==> src/rtl/fetch_pkg.sv <==
// Shared types and defaults for the instruction fetch stage.
package fetch_pkg;

    localparam int         FETCH_A       = 32;
    localparam int         FETCH_B       = 6;
    localparam int         FETCH_AW      = 10;
    localparam logic [5:0] FETCH_HALT_OP = 6'h3F;

    localparam logic [0:0] S_RUN  = 1'b0;
    localparam logic [0:0] S_HALT = 1'b1;

    typedef enum logic [0:0] {
        RUN  = S_RUN,
        HALT = S_HALT
    } fetch_state_t;

    typedef struct packed {
        logic [FETCH_A-1:0]  instr;
        logic [FETCH_AW-1:0] pc;
    } fetch_entry_t;

endpackage

==> src/rtl/fetch_buf.sv <==
// Small synchronous FIFO holding fetched words with their PCs.
// Flush empties the queue in one cycle and takes priority over push/pop.
module fetch_buf
    import fetch_pkg::*;
#(
    parameter int  DEPTH = 3,
    parameter type T     = fetch_entry_t,
    localparam int CW    = $clog2(DEPTH + 1)
)(
    input  logic          i_clk,
    input  logic          i_rst_n,
    input  logic          i_flush,
    input  logic          i_push,
    input  T              i_data,
    input  logic          i_pop,
    output T              o_head,
    output logic          o_valid,
    output logic [CW-1:0] o_count
);

    localparam int PW = (DEPTH > 1) ? $clog2(DEPTH) : 1;

    T              r_mem [DEPTH];
    logic [PW-1:0] r_rd_ptr;
    logic [PW-1:0] r_wr_ptr;
    logic [CW-1:0] r_count;
    logic          w_do_push;
    logic          w_do_pop;

    function automatic logic [PW-1:0] ptr_inc(input logic [PW-1:0] p);
        if (p == PW'(DEPTH - 1)) begin
            return {PW{1'b0}};
        end else begin
            return p + PW'(1);
        end
    endfunction

    always_comb begin
        w_do_pop  = i_pop && (r_count != {CW{1'b0}});
        w_do_push = i_push && ((r_count < CW'(DEPTH)) || w_do_pop);
    end

    always_ff @(posedge i_clk) begin
        if (!i_rst_n || i_flush) begin
            r_rd_ptr <= {PW{1'b0}};
            r_wr_ptr <= {PW{1'b0}};
            r_count  <= {CW{1'b0}};
        end else begin
            if (w_do_push) begin
                r_wr_ptr <= ptr_inc(r_wr_ptr);
            end
            if (w_do_pop) begin
                r_rd_ptr <= ptr_inc(r_rd_ptr);
            end
            case ({w_do_push, w_do_pop})
                2'b10:   r_count <= r_count + CW'(1);
                2'b01:   r_count <= r_count - CW'(1);
                default: r_count <= r_count;
            endcase
        end
    end

    always_ff @(posedge i_clk) begin
        if (w_do_push) begin
            r_mem[r_wr_ptr] <= i_data;
        end
    end

    assign o_head  = r_mem[r_rd_ptr];
    assign o_valid = (r_count != {CW{1'b0}});
    assign o_count = r_count;

endmodule

==> src/rtl/instr_fetch.sv <==
// Instruction fetch stage: PC, credit-based imem requests, squash on redirect/HALT.
// Optional FETCH_PERF_CNT_EN adds fetch_count / stall_count performance counters.
module instr_fetch
    import fetch_pkg::*;
#(
    parameter int         A       = FETCH_A,
    parameter int         B       = FETCH_B,
    parameter int         AW      = FETCH_AW,
    parameter int         DEPTH   = 3,
    parameter logic [B-1:0] HALT_OP = FETCH_HALT_OP
)(
    input  logic          clk,
    input  logic          reset,
    output logic          imem_req,
    output logic [AW-1:0] imem_addr,
    input  logic [A-1:0]  imem_rdata,
    input  logic          redirect_valid,
    input  logic [AW-1:0] redirect_addr,
    output logic          out_valid,
    input  logic          out_ready,
    output logic [A-1:0]  out_instr,
    output logic [B-1:0]  out_op,
    output logic [AW-1:0] out_pc,
    output logic          halted
`ifdef FETCH_PERF_CNT_EN
    ,
    output logic [31:0]   fetch_count,
    output logic [31:0]   stall_count
`endif
);

    localparam int CW = $clog2(DEPTH + 1);

    typedef struct packed {
        logic [A-1:0]  instr;
        logic [AW-1:0] pc;
    } entry_t;

    fetch_state_t  r_state;
    logic [AW-1:0] r_pc;
    logic          r_inflight;
    logic [AW-1:0] r_inflight_pc;

    logic [CW-1:0] w_count;
    logic [CW:0]   w_used;
    logic          w_req;
    logic          w_push;
    logic          w_pop;
    logic          w_halt_det;
    logic          w_valid;
    entry_t        w_push_entry;
    entry_t        w_head;

    // Credits count both buffered words and the one still in flight, so the buffer can never overflow.
    always_comb begin
        w_used             = {1'b0, w_count} + {{CW{1'b0}}, r_inflight};
        w_req              = reset && (r_state == RUN) && !redirect_valid && (w_used < (CW + 1)'(DEPTH));
        w_push             = reset && r_inflight && !redirect_valid;
        w_pop              = w_valid && out_ready && !redirect_valid;
        w_halt_det         = w_push && (imem_rdata[A-1 -: B] == HALT_OP);
        w_push_entry.instr = imem_rdata;
        w_push_entry.pc    = r_inflight_pc;
    end

    always_ff @(posedge clk) begin
        if (!reset) begin
            r_state       <= RUN;
            r_pc          <= {AW{1'b0}};
            r_inflight    <= 1'b0;
            r_inflight_pc <= {AW{1'b0}};
        end else if (redirect_valid) begin
            r_state    <= RUN;
            r_pc       <= redirect_addr;
            r_inflight <= 1'b0;
        end else if (w_halt_det) begin
            // Any request issued alongside the HALT word is dropped; resume point is just past HALT.
            r_state    <= HALT;
            r_pc       <= r_inflight_pc + AW'(1);
            r_inflight <= 1'b0;
        end else if (w_req) begin
            r_pc          <= r_pc + AW'(1);
            r_inflight    <= 1'b1;
            r_inflight_pc <= r_pc;
        end else begin
            r_inflight <= 1'b0;
        end
    end

    fetch_buf #(
        .DEPTH (DEPTH),
        .T     (entry_t)
    ) u_buf (
        .i_clk   (clk),
        .i_rst_n (reset),
        .i_flush (redirect_valid),
        .i_push  (w_push),
        .i_data  (w_push_entry),
        .i_pop   (w_pop),
        .o_head  (w_head),
        .o_valid (w_valid),
        .o_count (w_count)
    );

    assign imem_req  = w_req;
    assign imem_addr = r_pc;
    assign out_valid = w_valid;
    assign out_instr = w_head.instr;
    assign out_op    = w_head.instr[A-1 -: B];
    assign out_pc    = w_head.pc;
    assign halted    = (r_state == HALT);

`ifdef FETCH_PERF_CNT_EN
    logic [31:0] r_fetch_count;
    logic [31:0] r_stall_count;

    always_ff @(posedge clk) begin
        if (!reset) begin
            r_fetch_count <= 32'd0;
            r_stall_count <= 32'd0;
        end else begin
            if (w_pop) begin
                r_fetch_count <= r_fetch_count + 32'd1;
            end
            if (w_valid && !out_ready) begin
                r_stall_count <= r_stall_count + 32'd1;
            end
        end
    end

    assign fetch_count = r_fetch_count;
    assign stall_count = r_stall_count;
`endif

endmodule

==> config.mk <==
export PLATFORM = asap7
export DESIGN_NAME = instr_fetch
export DESIGN_NICKNAME = d
export VERILOG_FILES = /design/src/rtl/fetch_pkg.sv /design/src/rtl/fetch_buf.sv /design/src/rtl/instr_fetch.sv
export SDC_FILE = /design/constraint.sdc
export NUM_CORES = 1
export LEC_CHECK = 0
export BUFFER_PORTS_ARGS = -buffer_cell BUFx4_ASAP7_75t_R
export CORE_AREA = 1 1 15.4 15.6
export CORNER = TC
export CTS_CLUSTER_SIZE = 8
export DETAILED_ROUTE_END_ITERATION = 16
export DIE_AREA = 0 0 16.4 16.6
export GPL_TIMING_DRIVEN = 0
export PLACE_DENSITY_LB_ADDON = 0.25
export SETUP_SLACK_MARGIN = 5.0
export SYNTH_ARGS = -nofsm -noshare
export SYNTH_HDL_FRONTEND = slang
export SYNTH_SLANG_ARGS = --single-unit
==> constraint.sdc <==
# times in ps, capacitances in fF
create_clock -name clk -period 280 [get_ports clk]
set_clock_uncertainty 10 [all_clocks]
set_input_delay 28 -clock clk [delete_from_list [all_inputs] [get_ports clk]]
set_output_delay 28 -clock clk [all_outputs]
set_load 3 [all_outputs]
== Yosys cells after proc, flatten, opt, wreduce, memory -nomap -nowiden ==
Memories as Yosys holds them, arrays and structs flattened. A register that Yosys moved wholly into a read port is not among the register bits.
Cells that the tools add are included.

* Memories: 1
* Bits in writable memories: 126
* Bits in read-only memories: 0
* Logic and storage cells: 57
* Bits in latches: 0
* Register bits after elaboration: 28
* Output and inout port bits: 61
* Bits of input ports: 46

* Multipliers: 0
* $add $sub $neg: 7
* Multiplexer cells: 11
* Order comparisons: 2
* Equality and inequality tests: 5
* Bitwise operators: 4
* Reduce and logical (&&, ||, !) cells: 20
* Divide/modulo/power cells: 0
* Shift-type cells: 0

{| class="wikitable"
|+ Memory list
! memory !! words !! width !! read ports !! clocked after Yosys merged registers in !! wr ports !! RTL line !! RTL
|-
| u_buf.r_mem || 3 || 42 || 1 || 1 || 1 || fetch_buf.sv:23 || <nowiki>T r_mem [DEPTH];</nowiki>
|}

{| class="wikitable"
|+ Operators with widths
! cell !! number
|-
| $mux 10 || 3
|-
| $add 10x1->10 const B || 2
|-
| $logic_and 1x1->1 || 10
|-
| $mux 2 || 4
|-
| $add 2x1->2 const B || 3
|-
| $eq 2x2->1 const B || 3
|-
| $eq 6x6->1 const B || 1
|-
| $not 1->1 || 4
|-
| $pmux 2 s2 || 1
|-
| $reduce_bool 2->1 || 2
|-
| $add 2x1->3 || 1
|-
| $lt 3x2->1 const B || 1
|-
| $mux 1 || 3
|-
| $reduce_and 3->1 || 1
|-
| $reduce_bool 3->1 || 1
|-
| $reduce_or 3->1 || 1
|-
| $eq 2x1->1 const B || 1
|-
| $logic_not 1->1 || 2
|-
| $logic_or 1x1->1 || 2
|-
| $lt 2x2->1 const B || 1
|-
| $reduce_or 2->1 || 1
|-
| $sub 2x1->2 const B || 1
|}

== Depth between registers and ports, before layout ==
Gate-level depths: netlist of run 1.

* Depth after elaboration: 8
* Depth in mapped cells: 9
* Mapped depth without buffers: 7

== By module ==
A second synthesis of run 1 with hierarchy kept.

* Cells, all modules: 852
* Area, all modules: 106.288 um^2

{| class="wikitable"
|+ By module, submodules not included
! module !! cells an instance !! area an instance (um^2) !! times used !! sequential area each (um^2)
|-
| fetch_buf || 679 || 85.730 || 1 || 39.074
|-
| instr_fetch || 173 || 20.558 || 1 || 6.415
|}

== Least setup slack after synthesis of run 1 ==
No wires, ideal clock.

* Path kind: flip-flop to flip-flop
* From: register r_inflight_pc[0]
* To: register r_pc[9], in the netlist imem_addr[9]
* Clock period less this slack: 312.6 ps
* Library setup time: 20.3 ps
* Stages on the path, launching flop included: 8
* Arrival: 282.3 ps
* Setup slack: -32.6 ps
* Path through: DFFHQNx1 OR3x1 OR2x2 OR4x1 OAI21x1 AND4x1 XNOR2x1 AO32x2

* Longest elaborated chain between the ends: 3

{| class="wikitable"
|+ RTL lines
! element !! RTL line !! RTL
|-
| start: declaration || instr_fetch.sv:42 || <nowiki>logic [AW-1:0] r_inflight_pc;</nowiki>
|-
| start signal: assignment || instr_fetch.sv:70 || <nowiki>r_inflight_pc <= {AW{1'b0}};</nowiki>
|-
| start signal: assignment || instr_fetch.sv:83 || <nowiki>r_inflight_pc <= r_pc;</nowiki>
|-
| $add 10x1->10 || instr_fetch.sv:78 || <nowiki>r_pc <= r_inflight_pc + AW'(1);</nowiki>
|-
| $mux 10 || instr_fetch.sv:75 || <nowiki>end else if (w_halt_det) begin</nowiki>
|-
| $mux 10 || instr_fetch.sv:71 || <nowiki>end else if (redirect_valid) begin</nowiki>
|-
| end signal: assignment || instr_fetch.sv:73 || <nowiki>r_pc <= redirect_addr;</nowiki>
|-
| end signal: assignment || instr_fetch.sv:78 ||
|-
| end signal: assignment || instr_fetch.sv:81 || <nowiki>r_pc <= r_pc + AW'(1);</nowiki>
|-
| end: declaration || instr_fetch.sv:40 || <nowiki>logic [AW-1:0] r_pc;</nowiki>
|}

Every way passes these cells.
A chain may end at the register's enable or synchronous reset.

==> reports/results.tsv, run 1 <==
metric	value	unit
r2r_setup_slack	-14	ps
cts_made_buffers	17	
seq_area_frac_synth	42.8	%
maxSlewHeadroom	78.5	%
end_kind	output port	
power.total	1.97	mW
place.gp.congestion	0.548	
num_vias	8443	
yosys_register_bits	156	
core	206	um2
seq_area	45.5	um2
die_y	16.6	um
yosysWarnings	1	
wire_per_inst	1.99	um
rr_startpoint	r_inflight_pc[0]$_SDFFE_PN0P_	
layout.nets	1184	
dr.pass1.iters	3	
htree_levels	4	
p_leak	179	nW
rows	53	
setup_viol	119	
layout_setup_ws	-59.1	ps
crit_buf_inv	3	
cts_buffer_depth	2	
cts.clk_slew.worst_paths	16	ps
path_max_fanout	10	
nFillCells	922	
clk_latency	84	ps
io_pins	107	
postRouteAntennaNets	0	
min_path_type	in -> reg	
max-cap-violations	0	
crit_slowest_cell	DFFHQNx1	
tightest_slew	68.7	ps
cp.arrival	301	ps
clockRootBuffer	BUFx4	
initial_core_util	51.7	%
final-hold-violation-count	0	
synthCells	850	
overflow	0	
worstHoldStart	out_ready	
drv_slew	0	
syn_avg_cell_area	0.125	um2
rsz0062_at_grt	yes	
chipWidth	16.4	um
antennaDiodeCount	0	
fin_crit	339	ps
dp_hpwl	1.45	mm
whs_path_depth	5	
area_growth	44.3	%
drc	0	
async_flop_share	0	%
outcome	finished with violations	
synth.distinct_cells	30	
post-route-period-util	121	%
worstRegToRegCells	7	
crit_chain	BUFx6f > BUFx12f > NAND2x1 > OA21x2 > AO21x1 > BUFx4	
drive_above_1_share	52.8	%
powerDensity	12800	nW/um2
grt_pass1_wl	3.59	mm
holdPathEnd	u_buf.o_count[1]$_SDFFE_PP0P_	
whs	5.57	ps
fmax	2950	MHz
irDropWorstVdd	4.89	mV
slowest_delay	71	ps
cp_top_family	buffers and inverters	
critPathLaunchType	register	
viasPerCell	6.72	
grt_pass1_vias	7686	
crit_type	reg -> out	
fp.dieArea	272	um2
multi_input_area	59.1	um2
cts_sinks	156	
routed_wl	2.50	mm
io_buffer_count	105	
reg2reg_to	imem_addr[9]$_SDFFE_PN0P_	
grt_max_degree	17	
yosys_most_used_dff	DFFHQNx1	
syn-num-nets	896	
violations	negative setup slack	
grtUsageTotal	10.1	%
synth_area	106	um2
crit_required	242	ps
drt-initial-drc-count	133	
cts_tree	done	
placed cells by master (no fill, tap or decap), drive strengths merged, types with 9 or more instances in the layout:
cell type / n
OA21: 85
NOR2: 114
DFFHQN: 156
OR3: 18
AND3: 9
AO21: 150
AND2: 40
BUF: 358
NAND2: 90
INV: 78
OA211: 20
metrics by stage:
stage | instances | worst slack [ps] | setup TNS, ps | cell area [um2] | util (%)
final | 1257 | -59.1 | -2802 | 153 | 74.6
after global routing | 1257 | -69.7 | -4150 | 153 | 74.6
after CTS | 1221 | -54.1 | -2461 | 143 | 69.8
after detailed placement | 1061 | -49.5 | -2465 | 123 | 60.0
after global placement | 1061 | -49.7 | -2636 | 123 | 60.0
after floorplan | 850 | -29.0 | -277 | 110 | -
kinds of logic (layout without fill, tap and decap cells):
logic type | count (synthesis) | count (layout) | share of synthesized area [%]
xor gates and xnor gates | 8 | 8 | 1.23
DFF | 156 | 156 | 42.8
AOI/OAI and AO/OA | 270 | 270 | 24.6
and+or+nand+nor | 281 | 281 | 23.5
buffers and inverters | 135 | 436 | 7.97
sequential cells by signal, indices dropped and copies added (netlist names), named ones only:
name and count:
u_buf.o_count 2, u_buf.r_mem 126, r_inflight 1, u_buf.r_rd_ptr 2, imem_addr 10, halted 1
r_inflight_pc 10, u_buf.r_wr_ptr 2
report_power, final:
group          internal, mW  switching, mW
Combinational         0.321          0.192
Sequential            0.751         0.0580
Clock                 0.386          0.257
layout make-up:
type	count	share of cell area, %
multi-input combinational	559	38.5
clock inverter	6	0.323
timing repair buffer	270	17.8
inverter	72	2.08
clock buffer	26	3.35
buffer	62	6.21
sequential	156	29.7
tap	106	2.01
per-layer routing:
metal  routed length (um)  GRT usage (%)  part of all wire [%]  up-vias
M4                    220           3.15                   8.8       73
M3                   1290           21.3                    52      483
M2                    912           22.2                    37     4544
M5                     72           2.54                   2.9        0
M1                      -              -                     -     3343
M7                      0              0                     0        -
M6                      0              0                     0        0
what timing repair did:
action,CTS,global route
hold endpoints to repair,115,22
endpoints found under the setup margin,196,193
cloned,9,11
pin swaps,37,20
hold buffers,100,13
gates resized for setup,122,141
setup buffers,19,13
cell usage after synthesis, drive strengths merged, types with 4 or more instances:
library cell	instances	area share, %
AO32	4	0.45
AND2	40	3.3
OA211	20	2.2
NAND2	90	7.4
BUF	63	5.0
INV	72	3.0
OA21	85	8.2
OR3	18	1.5
AO21	150	12
XOR2	4	0.60
AND3	9	0.74
DFFHQN	156	43
XNOR2	4	0.63
NOR2	114	9.4
how the worst max path moves through the flow:
stage	end	cells past startpoint
after floorplan	imem_addr[9]$_SDFFE_PN0P_	7
after global placement	imem_addr[4]$_SDFFE_PN0P_	9
after detailed placement	imem_addr[4]$_SDFFE_PN0P_	9
after CTS	out_instr[12]	6
after global routing	out_instr[12]	5
final	out_instr[5]	6
worst register-to-register path: cells and delay by family, from the launching register on:
kind / cells / stage delay (ps)
DFF: 1 / 55
AOI/OAI and AO/OA: 2 / 44
and+or+nand+nor: 4 / 147
xor gates and xnor gates: 1 / 24
Note: power is estimated with default switching activity, not from simulation.
==> run 2, diff against run 1 <==
--- a/config.mk
+++ b/config.mk
@@ -5,12 +5,13 @@
 export SDC_FILE = /design/constraint.sdc
 export NUM_CORES = 1
 export LEC_CHECK = 0
+export ABC_AREA = 1
 export BUFFER_PORTS_ARGS = -buffer_cell BUFx4_ASAP7_75t_R
-export CORE_AREA = 1 1 15.4 15.6
+export CORE_AREA = 1 1 15.2 15.4
 export CORNER = TC
-export CTS_CLUSTER_SIZE = 8
+export CTS_CLUSTER_SIZE = 14
 export DETAILED_ROUTE_END_ITERATION = 16
-export DIE_AREA = 0 0 16.4 16.6
+export DIE_AREA = 0 0 16.2 16.4
 export GPL_TIMING_DRIVEN = 0
 export PLACE_DENSITY_LB_ADDON = 0.25
 export SETUP_SLACK_MARGIN = 5.0
==> reports/results.tsv, run 2 <==
metric	value	unit	change
routed_wl	2.38	mm	was 2.50 mm
cts_tree	done		unchanged
grtUsageTotal	11.0	%	was 10.1%
synthTopCellsByCount	AO21x1 (228), DFFHQNx1 (156), NOR2x1 (143), OAI21x1 (52), INVx1 (43)		was DFFHQNx1 (156), AO21x1 (150), NOR2x1 (114), NAND2x1 (90), OA21x2 (85)
mostFrequentLayoutCells	AO21x1 (228), DFFHQNx1 (156), BUFx2 (136)		was DFFHQNx1 (155), AO21x1 (149), BUFx2 (126)
critPathLaunchType	register		unchanged
min_path_type	in -> reg		unchanged
initial_core_util	51.8	%	was 51.7%
rr_startpoint	r_inflight$_SDFF_PP0_		was r_inflight_pc[0]$_SDFFE_PN0P_
seq_area	45.5	um2	about the same
clk_latency	87	ps	was 84 ps
multi_input_area	58.3	um2	was 59.1 um2
reg2reg_to	u_buf.r_mem[2][38]$_DFFE_PP_		was imem_addr[9]$_SDFFE_PN0P_
grt_pass1_wl	3.76	mm	was 3.59 mm
drive_above_1_share	49.4	%	was 52.8%
wire_per_inst	1.95	um	was 1.99 um
irDropWorstVdd	4.54	mV	was 4.89 mV
clockRootBuffer	BUFx4		unchanged
crit_chain	INVx1 > AND3x2 > BUFx12f > INVx8 > BUFx12f > AOI21x1 > AND3x4 > BUFx12f > BUFx12f > NOR2x2 > AO21x1		was BUFx6f > BUFx12f > NAND2x1 > OA21x2 > AO21x1 > BUFx4
violations	negative setup slack		unchanged
fmax	3000	MHz	was 2950 MHz
fp.dieArea	266	um2	was 272 um2
rows	53		unchanged
top_register	u_buf.r_mem		unchanged
drv_slew	0		unchanged
layout_setup_ws	-53.3	ps	was -59.1 ps
seq_area_frac_synth	43.3	%	was 42.8%
crit_slowest_cell	DFFHQNx1		unchanged
r2r_setup_slack	-53	ps	was -14 ps
overflow	0		unchanged
rsz0062_at_grt	yes		unchanged
crit_buf_inv	6		was 3
drt-initial-drc-count	129		was 133
synth_area	105	um2	was 106 um2
worstRegToRegCells	11		was 7
postRouteAntennaNets	0		unchanged
viasPerCell	6.69		was 6.72
syn_avg_cell_area	0.133	um2	was 0.125 um2
worstHoldStart	out_ready		unchanged
io_pins	107		unchanged
layout.nets	1144		was 1184
crit_type	reg -> reg		was reg -> out
max-cap-violations	0		unchanged
holdPathEnd	u_buf.r_rd_ptr[0]$_SDFFE_PP0P_		was u_buf.o_count[1]$_SDFFE_PP0P_
dp_hpwl	1.42	mm	was 1.45 mm
grt_pass1_vias	7732		was 7686
grt_max_degree	17		unchanged
cp_common_cell	BUFx12f		
end_kind	register		was output port
path_max_fanout	6		was 10
whs	2.90	ps	was 5.57 ps
antennaDiodeCount	0		unchanged
async_flop_share	0	%	unchanged
synth_area_leaders	DFFHQNx1 (43%), AO21x1 (19%), NOR2x1 (12%)		was DFFHQNx1 (43%), AO21x1 (12%), NOR2x1 (9.4%)
path_depth	11		was 6
cts.clk_slew.worst_paths	16	ps	about the same
tightest_slew	91.1	ps	was 68.7 ps
yosysTopAreaCellShare	43.3	%	was 42.8%
io_buffer_count	106		was 105
place.gp.congestion	0.560		was 0.548
final-hold-violation-count	0		unchanged
cts_sinks	156		unchanged
fin_crit	333	ps	was 339 ps
cp_top_family	buffers and inverters		unchanged
layout_commonest_cell	AO21x1		was DFFHQNx1
area_growth	49.0	%	was 44.3%
setup_viol	199		was 119
crit_required	348	ps	was 242 ps
syn-num-nets	837		was 896
powerDensity	12300	nW/um2	was 12800 nW/um2
nFillCells	861		was 922
cts_made_buffers	17		unchanged
drc	0		unchanged
die_y	16.4	um	was 16.6 um
core	202	um2	was 206 um2
p_leak	179	nW	about the same
cp.arrival	401	ps	was 301 ps
htree_levels	4		unchanged
cts_buffer_depth	2		unchanged
synthCells	791		was 850
num_vias	8138		was 8443
slowest_delay	50	ps	was 71 ps
outcome	finished with violations		unchanged
largest_reg_flops	126		unchanged
yosysWarnings	1		unchanged
synth.distinct_cells	29		was 30
chipWidth	16.2	um	was 16.4 um
synth_most_common_cell	AO21x1		was DFFHQNx1
whs_path_depth	3		was 5
yosys_register_bits	156		unchanged
dr.pass1.iters	4		was 3
post-route-period-util	119	%	was 121%
yosys_most_used_dff	DFFHQNx1		unchanged
synth_top_area_cell	DFFHQNx1		unchanged
maxSlewHeadroom	71.5	%	was 78.5%
totalNegativeSetupSlack	-8439	ps	was -2802 ps
run 2: worst max path at each step:
stage,from,endpoint
floorplan,r_inflight$_SDFF_PP0_,imem_addr[8]$_SDFFE_PN0P_
global placement,redirect_valid,imem_addr[8]$_SDFFE_PN0P_
detailed placement,redirect_valid,imem_addr[8]$_SDFFE_PN0P_
CTS,register,out_pc[8]
global route,register,out_instr[2]
finish,r_inflight$_SDFF_PP0_,u_buf.r_mem[2][38]$_DFFE_PP_
run 2: logic make-up (layout without fill, tap and decap cells):
group           count (synthesis)  count (layout)  synth area share (%)
compound gates                333             333                  30.6
xor+xnor                        1               1                 0.167
buf+inv                       105             424                  7.76
flops                         156             156                  43.3
simple gates                  196             196                  18.2
run 2: cell type report:
cell class                      count  area share, %
Sequential cell                   156           29.1
Inverter                           46           1.53
Clock buffer                       28           3.23
Multi-Input combinational cell    530           37.2
Clock inverter                      3          0.140
Timing Repair inverter              1         0.0652
Tap cell                          106           1.98
Buffer                             59           6.80
Timing Repair Buffer              287           19.9
run 2: metrics by stage:
stage          power (mW)  worst slack [ps]  instance area (um2)  util (%)  std cells
2_1_floorplan        1.10             -28.6                  110         -        791
3_3_place_gp         1.23             -53.2                  124      61.1       1003
3_5_place_dp         1.23             -56.3                  124      61.1       1003
4_1_cts              1.90             -52.6                  153      75.5       1210
5_1_grt              1.97             -64.3                  156      77.3       1216
6_report             1.92             -53.3                  156      77.3       1216
run 2: what timing repair did:
item | in CTS | in global routing
endpoints found under the hold margin | 108 | 6
gates resized for setup | 212 | 70
setup buffers | 29 | 5
cloned | 24 | 0
setup endpoints to repair | 199 | 199
hold buffers | 123 | 3
pin swaps | 26 | 21
run 2: routing by layer:
layer	share of wire, %	track usage (%)	wire [um]	vias up
M3	53	23.4	1250	391
M6	0	0	0	0
M4	7.9	3.06	187	62
M1	-	-	-	3253
M2	37	24.8	886	4432
M5	2.2	2.28	52	0
M7	0	0	0	-
run 2: report_power, final:
| group | internal (mW) | switching [mW] |
|---|---|---|
| sequential | 0.750 | 0.0537 |
| combinational | 0.302 | 0.207 |
| clock | 0.367 | 0.245 |
| total | 1.42 | 0.505 |
run 2: worst reg2reg max path: stages (launching register included):
cell and delay (ps):
DFFHQNx1 50, INVx1 15, AND3x2 34, BUFx12f 21
INVx8 11, BUFx12f 19, AOI21x1 31, AND3x4 45
BUFx12f 25, BUFx12f 30, NOR2x2 12, AO21x1 23
==> run 3, diff against run 2 <==
--- a/config.mk
+++ b/config.mk
@@ -7,11 +7,12 @@
 export LEC_CHECK = 0
 export ABC_AREA = 1
 export BUFFER_PORTS_ARGS = -buffer_cell BUFx4_ASAP7_75t_R
-export CORE_AREA = 1 1 15.2 15.4
+export CAP_MARGIN = 20
+export CORE_AREA = 1 1 16.4 16.6
 export CORNER = TC
 export CTS_CLUSTER_SIZE = 14
 export DETAILED_ROUTE_END_ITERATION = 16
-export DIE_AREA = 0 0 16.2 16.4
+export DIE_AREA = 0 0 17.4 17.6
 export GPL_TIMING_DRIVEN = 0
 export PLACE_DENSITY_LB_ADDON = 0.25
 export SETUP_SLACK_MARGIN = 5.0
==> constraint.sdc (replaced) <==
# times in ps, capacitances in fF
create_clock -name clk -period 273 [get_ports clk]
set_clock_uncertainty 10 [all_clocks]
set_input_delay 27.3 -clock clk [delete_from_list [all_inputs] [get_ports clk]]
set_output_delay 27.3 -clock clk [all_outputs]
set_load 3 [all_outputs]
==> reports/results.tsv, run 3 (same netlist as run 2, synthesis figures left out) <==
metric	value	unit	change
largest_reg_flops	126		unchanged
dr.pass1.iters	4		unchanged
fin_crit	330	ps	
crit_required	236	ps	was 348 ps
r2r_setup_slack	-41	ps	was -53 ps
rsz0062_at_grt	yes		unchanged
reg2reg_to	u_buf.r_mem[1][41]$_DFFE_PP_		was u_buf.r_mem[2][38]$_DFFE_PP_
multi_input_area	58.2	um2	was 58.3 um2
wirelength_m2	937	um	was 886 um
cts_sinks	156		unchanged
slowest_delay	54	ps	was 50 ps
htree_levels	4		unchanged
layout_setup_ws	-56.7	ps	was -53.3 ps
layout.nets	1157		was 1144
critPathLaunchType	register		unchanged
rows	57		was 53
setup_viol	198		was 199
core	236	um2	was 202 um2
drv_slew	0		unchanged
clk_latency	87	ps	about the same
cts_buffer_depth	2		unchanged
crit_slowest_cell	DFFHQNx1		unchanged
mostFrequentLayoutCells	AO21x1 (228), DFFHQNx1 (156), BUFx2 (141)		was AO21x1 (228), DFFHQNx1 (156), BUFx2 (136)
drive_above_1_share	49.8	%	was 49.4%
outcome	finished with violations		unchanged
end_kind	output port		was register
io_buffer_count	106		unchanged
fp.dieArea	306	um2	was 266 um2
drt-initial-drc-count	123		was 129
tightest_slew	92.7	ps	was 91.1 ps
final_area	157	um2	was 156 um2
top_register	u_buf.r_mem		unchanged
crit_path_end	out_op[0]		was u_buf.r_mem[2][38]$_DFFE_PP_
routed_wl	2.41	mm	was 2.38 mm
drc	0		unchanged
utilization	66.7	%	was 77.3%
dp_hpwl	1.48	mm	was 1.42 mm
area_growth	50.0	%	was 49.0%
m4_length	170	um	was 187 um
totalNegativeSetupSlack	-7047	ps	was -8439 ps
cts.clk_slew.worst_paths	16	ps	about the same
cts_tree	done		unchanged
chipWidth	17.4	um	was 16.2 um
rr_startpoint	u_buf.o_count[1]$_SDFFE_PP0P_		was r_inflight$_SDFF_PP0_
crit_chain	BUFx6f > INVx6 > BUFx6f > AO21x1 > AO21x1 > OAI21x1 > BUFx3 > BUFx6f		was INVx1 > AND3x2 > BUFx12f > INVx8 > BUFx12f > AOI21x1 > AND3x4 > BUFx12f > BUFx12f > NOR2x2 > AO21x1
grt_pass1_vias	7724		was 7732
path_max_fanout	7		was 6
whs	4.29	ps	was 2.90 ps
layout_commonest_cell	AO21x1		unchanged
min_path_type	in -> reg		unchanged
post-route-period-util	121	%	
die_y	17.6	um	was 16.4 um
routed-wl-m3	1.24	mm	was 1.25 mm
grt_max_degree	17		unchanged
whs_path_depth	5		was 3
postRouteAntennaNets	0		unchanged
grt_pass1_wl	3.78	mm	was 3.76 mm
grtUsageTotal	9.69	%	was 11.0%
violations	negative setup slack		unchanged
clockRootBuffer	BUFx4		unchanged
nFillCells	1144		was 861
initial_core_util	44.5	%	was 51.8%
antennaDiodeCount	0		unchanged
place.gp.congestion	0.526		was 0.560
power.total	2.00	mW	was 1.92 mW
overflow	0		unchanged
postPlaceCellArea	124	um2	about the same
io_pins	107		unchanged
fmax	3030	MHz	
maxSlewHeadroom	71.0	%	was 71.5%
crit_type	reg -> out		was reg -> reg
irDropWorstVdd	5.08	mV	was 4.54 mV
seq_area	45.5	um2	unchanged
p_leak	180	nW	was 179 nW
cts_made_buffers	17		unchanged
powerDensity	12700	nW/um2	was 12300 nW/um2
final-hold-violation-count	0		unchanged
worstRegToRegCells	11		unchanged
cp.arrival	292	ps	was 401 ps
num_vias	8053		was 8138
max-cap-violations	0		unchanged
cp_common_cell	BUFx6f		was BUFx12f
viasPerCell	6.51		was 6.69
wire_per_inst	1.95	um	about the same
[run 3: cell count changes in the layout (fill, tap and decap cells not counted), moves of 2 or more]
cell     before  now
NOR2x1       40   45
INVx1        38   36
NOR2x2      105  100
BUFx6f       43   47
INVx4         0    2
BUFx3        30   32
BUFx2       136  141
BUFx12f      55   50
BUFx4f        8   11
[run 3: metrics by stage]
stage | instances | setup WS (ps)
3_5_place_dp | 1011 | -64.6
2_1_floorplan | 791 | -35.6
6_report | 1237 | -56.7
5_1_grt | 1237 | -72.0
3_3_place_gp | 1011 | -62.1
4_1_cts | 1225 | -57.1
[run 3: worst min-delay path by stage]
stage	start	to
global route	out_ready	u_buf.r_rd_ptr[0]$_SDFFE_PP0P_
finish	redirect_valid	imem_addr[7]$_SDFFE_PN0P_
global placement	imem_rdata[9]	u_buf.r_mem[2][19]$_DFFE_PP_
floorplan	imem_rdata[0]	u_buf.r_mem[0][10]$_DFFE_PP_
CTS	redirect_valid	imem_addr[3]$_SDFFE_PN0P_
detailed placement	imem_rdata[3]	u_buf.r_mem[1][13]$_DFFE_PP_
[run 3: timing repair]
action	CTS	global route
pin swaps	28	18
hold endpoints to repair	108	4
hold buffers	126	4
endpoints found under the setup margin	199	199
setup buffers	35	11
gates cloned	22	3
gates resized for setup	232	42
[run 3: critical path: cells and delay by family, from the launching register on]
kind	cells	cell delay, ps
AO/OA/AOI/OAI	3	61
buffers and inverters	5	91
flip-flops	1	54
[run 3: final cells by class]
| type | count | share of cell area (%) |
|---|---|---|
| Clock inverter | 6 | 0.324 |
| Clock buffer | 25 | 3.22 |
| Inverter | 46 | 1.57 |
| Timing Repair inverter | 1 | 0.0648 |
| Timing Repair Buffer | 302 | 20.4 |
| Tap cell | 114 | 2.11 |
| Multi-Input combinational cell | 530 | 37.0 |
| Sequential cell | 156 | 28.9 |
| Buffer | 57 | 6.45 |
[run 3: layer usage]
metal	vias to the layer above	track usage, %	share of wire [%]
M1	3280	-	-
M2	4384	21.1	39
M3	322	21.0	52
M4	67	2.49	7.1
M5	0	2.18	2.4
M6	0	0	0
M7	-	0	0
[run 3: power breakdown]
group | internal, mW | leakage, nW | total, mW | switching, mW
clock network | 0.393 | 8.14 | 0.660 | 0.267
registers | 0.768 | 34.3 | 0.820 | 0.0518
logic | 0.307 | 138 | 0.518 | 0.212
